===== src/rtl/cluster_pass_sequencer_pkg.sv =====
// cluster_pass_sequencer_pkg: cluster word constants and the sequencer state encoding.
// The state encoding is shared with the downstream cluster packer.
package cluster_pass_sequencer_pkg;
    localparam int CLUSTER_W = 14;
    localparam logic [10:0] INVALID_ADR = 11'h7FF;
    localparam logic [CLUSTER_W-1:0] INVALID_CLUSTER = {3'd0, INVALID_ADR};
    typedef enum logic [2:0] {
        S_IDLE,
        S_ISSUE,
        S_WAIT,
        S_CAPTURE,
        S_DONE
    } seq_state_e;
endpackage


===== src/rtl/cluster_pass_sequencer_slot_bank.sv =====
// cluster_pass_sequencer_slot_bank: pending cluster slots with indexed write, clear-all and publish.
// The published copy holds until the next publish.
module cluster_pass_sequencer_slot_bank
    import cluster_pass_sequencer_pkg::*;
#(
    parameter int MXCLUSTERS = 8
) (
    input  logic                            clk,
    input  logic                            rst_n,
    input  logic                            clear_i,
    input  logic                            wr_i,
    input  logic [2:0]                      idx_i,
    input  logic [CLUSTER_W-1:0]            data_i,
    input  logic                            publish_i,
    output logic [MXCLUSTERS*CLUSTER_W-1:0] clusters_o
);
    localparam logic [MXCLUSTERS*CLUSTER_W-1:0] ALL_INVALID = {MXCLUSTERS{INVALID_CLUSTER}};

    logic [MXCLUSTERS*CLUSTER_W-1:0] pend_q, pend_d, out_q;

    // A new frame's clear wins over a write from the pass it aborts
    always_comb begin
        pend_d = pend_q;
        if (wr_i) pend_d[int'(idx_i)*CLUSTER_W +: CLUSTER_W] = data_i;
        if (clear_i) pend_d = ALL_INVALID;
    end

    always_ff @(posedge clk or negedge rst_n) begin
        if (!rst_n) begin
            pend_q <= ALL_INVALID;
            out_q  <= ALL_INVALID;
        end else begin
            pend_q <= pend_d;
            if (publish_i) out_q <= pend_q;
        end
    end

    assign clusters_o = out_q;
endmodule


===== src/rtl/cluster_pass_sequencer.sv =====
// cluster_pass_sequencer: runs the pad priority encoder over up to MXCLUSTERS passes per frame.
// Optional macro PASS_CHECK_EN: check the encoder's echoed pass tag and end the frame on mismatch.
module cluster_pass_sequencer
    import cluster_pass_sequencer_pkg::*;
#(
    parameter int MXPADS     = 768,
    parameter int MXCLUSTERS = 8,
    parameter int ENC_LAT    = 3,
    parameter int ADRB       = 11
) (
    input  logic                            clk,
    input  logic                            rst_n,
    input  logic                            frame_start_i,
    input  logic [MXPADS-1:0]               vpfs_i,
    output logic                            enc_latch_pulse_o,
    output logic [MXPADS-1:0]               enc_vpfs_o,
    output logic [2:0]                      enc_pass_o,
    input  logic                            enc_cluster_found_i,
    input  logic [ADRB-1:0]                 enc_adr_i,
    input  logic [2:0]                      enc_cnt_i,
    input  logic [2:0]                      enc_pass_out_i,
    output logic [MXCLUSTERS*CLUSTER_W-1:0] clusters_o,
    output logic                            clusters_valid_o,
    output logic                            busy_o,
    output logic                            frame_overrun_o,
    output logic                            pass_err_o
);
    localparam int CW = (ENC_LAT > 1) ? $clog2(ENC_LAT) : 1;
    localparam logic [2:0] LAST_PASS = 3'(MXCLUSTERS - 1);
    localparam logic [MXPADS-1:0] ONE = {{(MXPADS-1){1'b0}}, 1'b1};

    seq_state_e state_q, state_d;
    logic [MXPADS-1:0] work_q, work_d;
    logic [2:0] pass_q, pass_d, epass_q, epass_d;
    logic [CW-1:0] wcnt_q, wcnt_d;
    logic latch_q, latch_d, busy_q, busy_d, valid_q, valid_d, ovr_q, ovr_d, perr_q, perr_d;
    logic clear, wr, publish, pass_bad;

`ifdef PASS_CHECK_EN
    assign pass_bad = enc_pass_out_i != pass_q;
`else
    logic unused_pass_out;
    assign unused_pass_out = ^enc_pass_out_i;
    assign pass_bad = 1'b0;
`endif

    // The working mask doubles as the encoder input, so it only moves between passes
    always_comb begin
        state_d = state_q;
        work_d  = work_q;
        pass_d  = pass_q;
        epass_d = epass_q;
        wcnt_d  = wcnt_q;
        busy_d  = busy_q;
        ovr_d   = ovr_q;
        perr_d  = perr_q;
        latch_d = 1'b0;
        valid_d = 1'b0;
        clear   = 1'b0;
        wr      = 1'b0;
        publish = 1'b0;
        case (state_q)
            S_ISSUE: begin
                epass_d = pass_q;
                wcnt_d  = CW'(ENC_LAT - 1);
                state_d = S_WAIT;
            end
            S_WAIT: begin
                wcnt_d  = wcnt_q - CW'(1);
                state_d = (wcnt_q == '0) ? S_CAPTURE : S_WAIT;
            end
            S_CAPTURE: begin
                if (pass_bad) begin
                    perr_d  = 1'b1;
                    state_d = S_DONE;
                end else if (!enc_cluster_found_i) begin
                    state_d = S_DONE;
                end else begin
                    wr      = 1'b1;
                    // Shifting past the top bit yields zero, so out-of-range addresses clear nothing
                    work_d  = work_q & ~(ONE << enc_adr_i);
                    pass_d  = pass_q + 3'd1;
                    state_d = (pass_q == LAST_PASS) ? S_DONE : S_ISSUE;
                end
            end
            S_DONE: begin
                publish = 1'b1;
                valid_d = 1'b1;
                busy_d  = 1'b0;
                state_d = S_IDLE;
            end
            default: ;
        endcase
        if (frame_start_i) begin
            ovr_d   = ovr_q | (state_q != S_IDLE && state_q != S_DONE);
            work_d  = vpfs_i;
            pass_d  = '0;
            busy_d  = 1'b1;
            latch_d = 1'b1;
            clear   = 1'b1;
            state_d = S_ISSUE;
        end
    end

    always_ff @(posedge clk or negedge rst_n) begin
        if (!rst_n) begin
            state_q <= S_IDLE;
            work_q  <= '0;
            pass_q  <= '0;
            epass_q <= '0;
            wcnt_q  <= '0;
            latch_q <= 1'b0;
            busy_q  <= 1'b0;
            valid_q <= 1'b0;
            ovr_q   <= 1'b0;
            perr_q  <= 1'b0;
        end else begin
            state_q <= state_d;
            work_q  <= work_d;
            pass_q  <= pass_d;
            epass_q <= epass_d;
            wcnt_q  <= wcnt_d;
            latch_q <= latch_d;
            busy_q  <= busy_d;
            valid_q <= valid_d;
            ovr_q   <= ovr_d;
            perr_q  <= perr_d;
        end
    end

    cluster_pass_sequencer_slot_bank #(.MXCLUSTERS(MXCLUSTERS)) u_slots (
        .clk        (clk),
        .rst_n      (rst_n),
        .clear_i    (clear),
        .wr_i       (wr),
        .idx_i      (pass_q),
        .data_i     ({enc_cnt_i, enc_adr_i}),
        .publish_i  (publish),
        .clusters_o (clusters_o)
    );

    assign enc_latch_pulse_o = latch_q;
    assign enc_vpfs_o        = work_q;
    assign enc_pass_o        = epass_q;
    assign clusters_valid_o  = valid_q;
    assign busy_o            = busy_q;
    assign frame_overrun_o   = ovr_q;
    assign pass_err_o        = perr_q;
endmodule


===== config.mk =====
export PLATFORM = asap7
export DESIGN_NAME = cluster_pass_sequencer
export DESIGN_NICKNAME = d
export VERILOG_FILES = /design/src/rtl/cluster_pass_sequencer_pkg.sv /design/src/rtl/cluster_pass_sequencer_slot_bank.sv /design/src/rtl/cluster_pass_sequencer.sv
export SDC_FILE = /design/constraint.sdc
export NUM_CORES = 2
export LEC_CHECK = 0
export BUFFER_PORTS_ARGS = -buffer_cell BUFx2_ASAP7_75t_R
export CAP_MARGIN = 30
export CORE_AREA = 0.5 0.5 57.2 57.4
export CORNER = TC
export CTS_CLUSTER_DIAMETER = 15
export CTS_CLUSTER_SIZE = 16
export DETAILED_ROUTE_END_ITERATION = 10
export DIE_AREA = 0 0 57.7 57.9
export SYNTH_ARGS = -nofsm -noshare
export SYNTH_HDL_FRONTEND = slang
export SYNTH_SLANG_ARGS = --single-unit

===== constraint.sdc =====
# times in ps, capacitances in fF
create_clock -name clk -period 430 [get_ports clk]
set_clock_uncertainty 20 [all_clocks]
set_input_delay 64.5 -clock clk [delete_from_list [all_inputs] [get_ports clk]]
set_output_delay 64.5 -clock clk [all_outputs]
set_load 1 [all_outputs]

==> flow_metrics.tcl <==
set metrics [dict create \
    status "finished, final reports clean" \
    crit_path_start_kind "flip-flop" \
    final_cell_area_mm2 0.00118 \
    yosys-top-cells-area "DFFASRHQNx1 51%, AO22x1 9.6%, OR3x1 9.4%, NOR2x1 9.0%, INVx1 5.4%" \
    hold_class "in2reg" \
    grt_overflow 0 \
    die_w_um 57.7 \
    cp.buffers_inverters 4 \
    async_flop_share 1.00 \
    fin_crit_ps 423 \
    synth.most_common_cell "DFFASRHQNx1" \
    rsz0062_at_grt "false" \
    antenna_left 0 \
    hold_path.startpoint "vpfs_i[604]" \
    synth_xor_area_frac 0.000213 \
    cpPeakStageDelay_ps 64 \
    synth-seq-cells 1007 \
    slew_violations 0 \
    drive_gt1_frac 0.498 \
    tightest_slew_ps 301 \
    p_leak_uw 0.835 \
    max-cap-violations 0 \
    core-area_mm2 0.00321 \
    min_to "enc_vpfs_o[604]$_DFFE_PN0P_" \
    cts_tree "done" \
    fmax_mhz 2370 \
    power_density_mw_per_mm2 6870 \
    hold_path_depth 5 \
    synth_top_area_share 0.507 \
    synth_common_cells "1007 x DFFASRHQNx1, 935 x INVx1, 811 x OR3x1" \
    seq_power_share 0.348 \
    cp_max_fo 49 \
    worstSkewPairLatency_ps 123 \
    grt_pass1_vias 65218 \
    clk_root_buffer_cell "BUFx16f" \
    nets 11509 \
    rows 210 \
    gp_congestion 0.684 \
    timing.final.hold_violations 0 \
    power.internal_uw 5660 \
    crit_family "simple AND/OR/NAND/NOR gates" \
    worstRegToRegCells 8 \
    syn_area_um2 752 \
    synth-compound-area-share 0.182 \
    syn_inst 5250 \
    path_cells "INVx2 -> OR4x1 -> OR5x1 -> BUFx3 -> BUFx6f -> OR3x1 -> AO22x2 -> BUFx2" \
    crit_cells 8 \
    drc 0 \
    syn_area_per_cell_um2 0.143 \
    layout_worst_path_cycle_share 0.983 \
    worstSetupPathType "reg2reg" \
    r2r-start "state_q[2]$_DFFE_PN0P_" \
    cts_sinks 1007 \
    endpoint_kind "flip-flop" \
    start_util 0.234 \
    grt_usage 0.136 \
    yosysSeqAreaShare 0.507 \
    worstPathRequired_ps 519 \
    synth_comb_area_leader "simple AND/OR/NAND/NOR gates" \
    finalPower_uw 8110 \
    place_area_um2 927 \
    synth_ff_type "DFFASRHQNx1" \
    drt-total-wl_um 41200 \
    setup_tns_ps 0 \
    wl_per_cell_um 3.63 \
    antenna_cells 0 \
    sw_frac_of_total 0.302 \
    ioPinCount 1677 \
    vias 83365 \
    clk_pin_slew_worst_paths_ps 15 \
    cts_max_level 3 \
    synth.distinct_cells 32 \
    cp_slowest_cell "DFFASRHQNx1" \
    synth_top_area_cell "DFFASRHQNx1" \
    max-clock-path-buffers 4 \
    syn_to_final_growth_pct 56.9 \
    r2r_setup_slack_ps 7 \
    synth_simple_gate_area_frac 0.206 \
    drtIter0Drc 2331 \
    grt_pass1_wl_um 51700 \
    die_area_mm2 0.00334 \
    combPwrFrac 0.276 \
    setup_viol 0 \
    slew_headroom 0.0583 \
    r2r-end "enc_vpfs_o[307]$_DFFE_PN0P_" \
    synthAdderAreaFrac 0 \
    switchingPower_uw 2450 \
    p_clk_frac 0.376 \
    grt_start_max_net_pins 143 \
    arrival_ps 512 \
    vias_per_cell 7.34 \
    cts_buffers 81 \
    hpwl_um 30500 \
    portBuffers 1672 \
    drt_pass1_iterations 7 \
    peakVddDrop_mv 4.03 \
    die_y_um 57.9 \
    synth-warning-count 1 \
    cts_setup_buffers 0 \
    fin_util 0.367 \
]
==> flip-flops by register name (all words and copies together) (netlist names) <==
name / cells
busy_o: 1
clusters_valid_o: 1
enc_latch_pulse_o: 1
enc_pass_o: 3
enc_vpfs_o: 768
frame_overrun_o: 1
pass_q: 3
state_q: 3
u_slots.clusters_o: 112
u_slots.pend_q: 112
wcnt_q: 2
==> cell usage in the layout, fill, tap and decap left out, types with 80 or more instances in the layout <==
master / netlist / routed
BUFx3: 15 / 169
OA21x2: 128 / 128
NOR2x1: 778 / 778
DFFASRHQNx1: 1007 / 1007
BUFx2: 457 / 4623
TIEHIx1: 1 / 1007
INVx1: 935 / 934
NAND2x1: 110 / 110
AOI22x1: 80 / 80
OR3x1: 811 / 811
AO22x1: 552 / 552
AO22x2: 230 / 230
==> per-stage QoR <==
step           cells  setup slack [ps]  hold slack (ps)
2_1_floorplan   6256              83.1             17.8
3_3_place_gp    8316              22.6             38.8
3_5_place_dp    8317              17.9             39.1
4_1_cts        10097              19.2            -68.7
5_1_grt        11364              4.09            -1.08
6_report       11364              7.32             6.98
==> worst reg2reg max path: stages (launching register included) <==
cell,delay (ps)
DFFASRHQNx1,64
INVx2,12
OR4x1,47
OR5x1,53
BUFx3,29
BUFx6f,46
OR3x1,85
AO22x2,31
BUFx2,22
==> worst max path at each step <==
stage,to,from
floorplan,enc_vpfs_o[481]$_DFFE_PN0P_,state_q[1]$_DFFE_PN0P_
global route,enc_vpfs_o[517]$_DFFE_PN0P_,state_q[2]$_DFFE_PN0P_
global placement,enc_vpfs_o[460]$_DFFE_PN0P_,enc_adr_i[6]
detailed placement,enc_vpfs_o[17]$_DFFE_PN0P_,enc_cluster_found_i
finish,enc_vpfs_o[307]$_DFFE_PN0P_,state_q[2]$_DFFE_PN0P_
CTS,enc_vpfs_o[519]$_DFFE_PN0P_,state_q[2]$_DFFE_PN0P_
==> power by group through the flow <==
stage               Sequential (uW)  Combinational (uW)  Clock (uW)
floorplan                      2830                 826           0
global placement               2850                1630           0
detailed placement             2850                1640           0
CTS                            2810                1970        3040
global route                   2830                2320        3130
finish                         2820                2240        3050
==> routing by layer <==
metal / up-vias / share of wire / global-route usage / wire length, um
M2: 44664 / 0.31 / 0.281 / 12800
M7: - / 0.00029 / 0.000543 / 12
M1: 27107 / - / - / -
M4: 1676 / 0.19 / 0.0989 / 7680
M6: 10 / 0.0020 / 0.000536 / 81
M5: 72 / 0.053 / 0.0425 / 2180
M3: 9836 / 0.45 / 0.252 / 18400
==> kinds of logic (layout without fill, tap and decap cells) <==
kind of cell | Yosys count | in the layout
simple gates | 1768 | 1768
buf+inv | 1426 | 5902
other cells | 2 | 1008
compound gates | 1046 | 1046
xor+xnor | 1 | 1
flops | 1007 | 1007
==> what timing repair did <==
action / 4_1_cts / 5_1_grt
resized for setup: 0 / 0
endpoints found under the hold margin: 1201 / 817
hold buffers: 1685 / 1267
==> cell type report <==
class | count | area, um^2
repair buffers | 4871 | 365
tie cells | 1008 | 44.1
flip-flops and latches | 1007 | 382
multi-input cells | 2815 | 292
well taps | 632 | 18.4
clock buffers | 86 | 35.7
clock inverters | 9 | 2.08
fillers | 14625 | 2030
inverters | 936 | 41.0
Note: power is estimated with default switching activity, not from simulation.
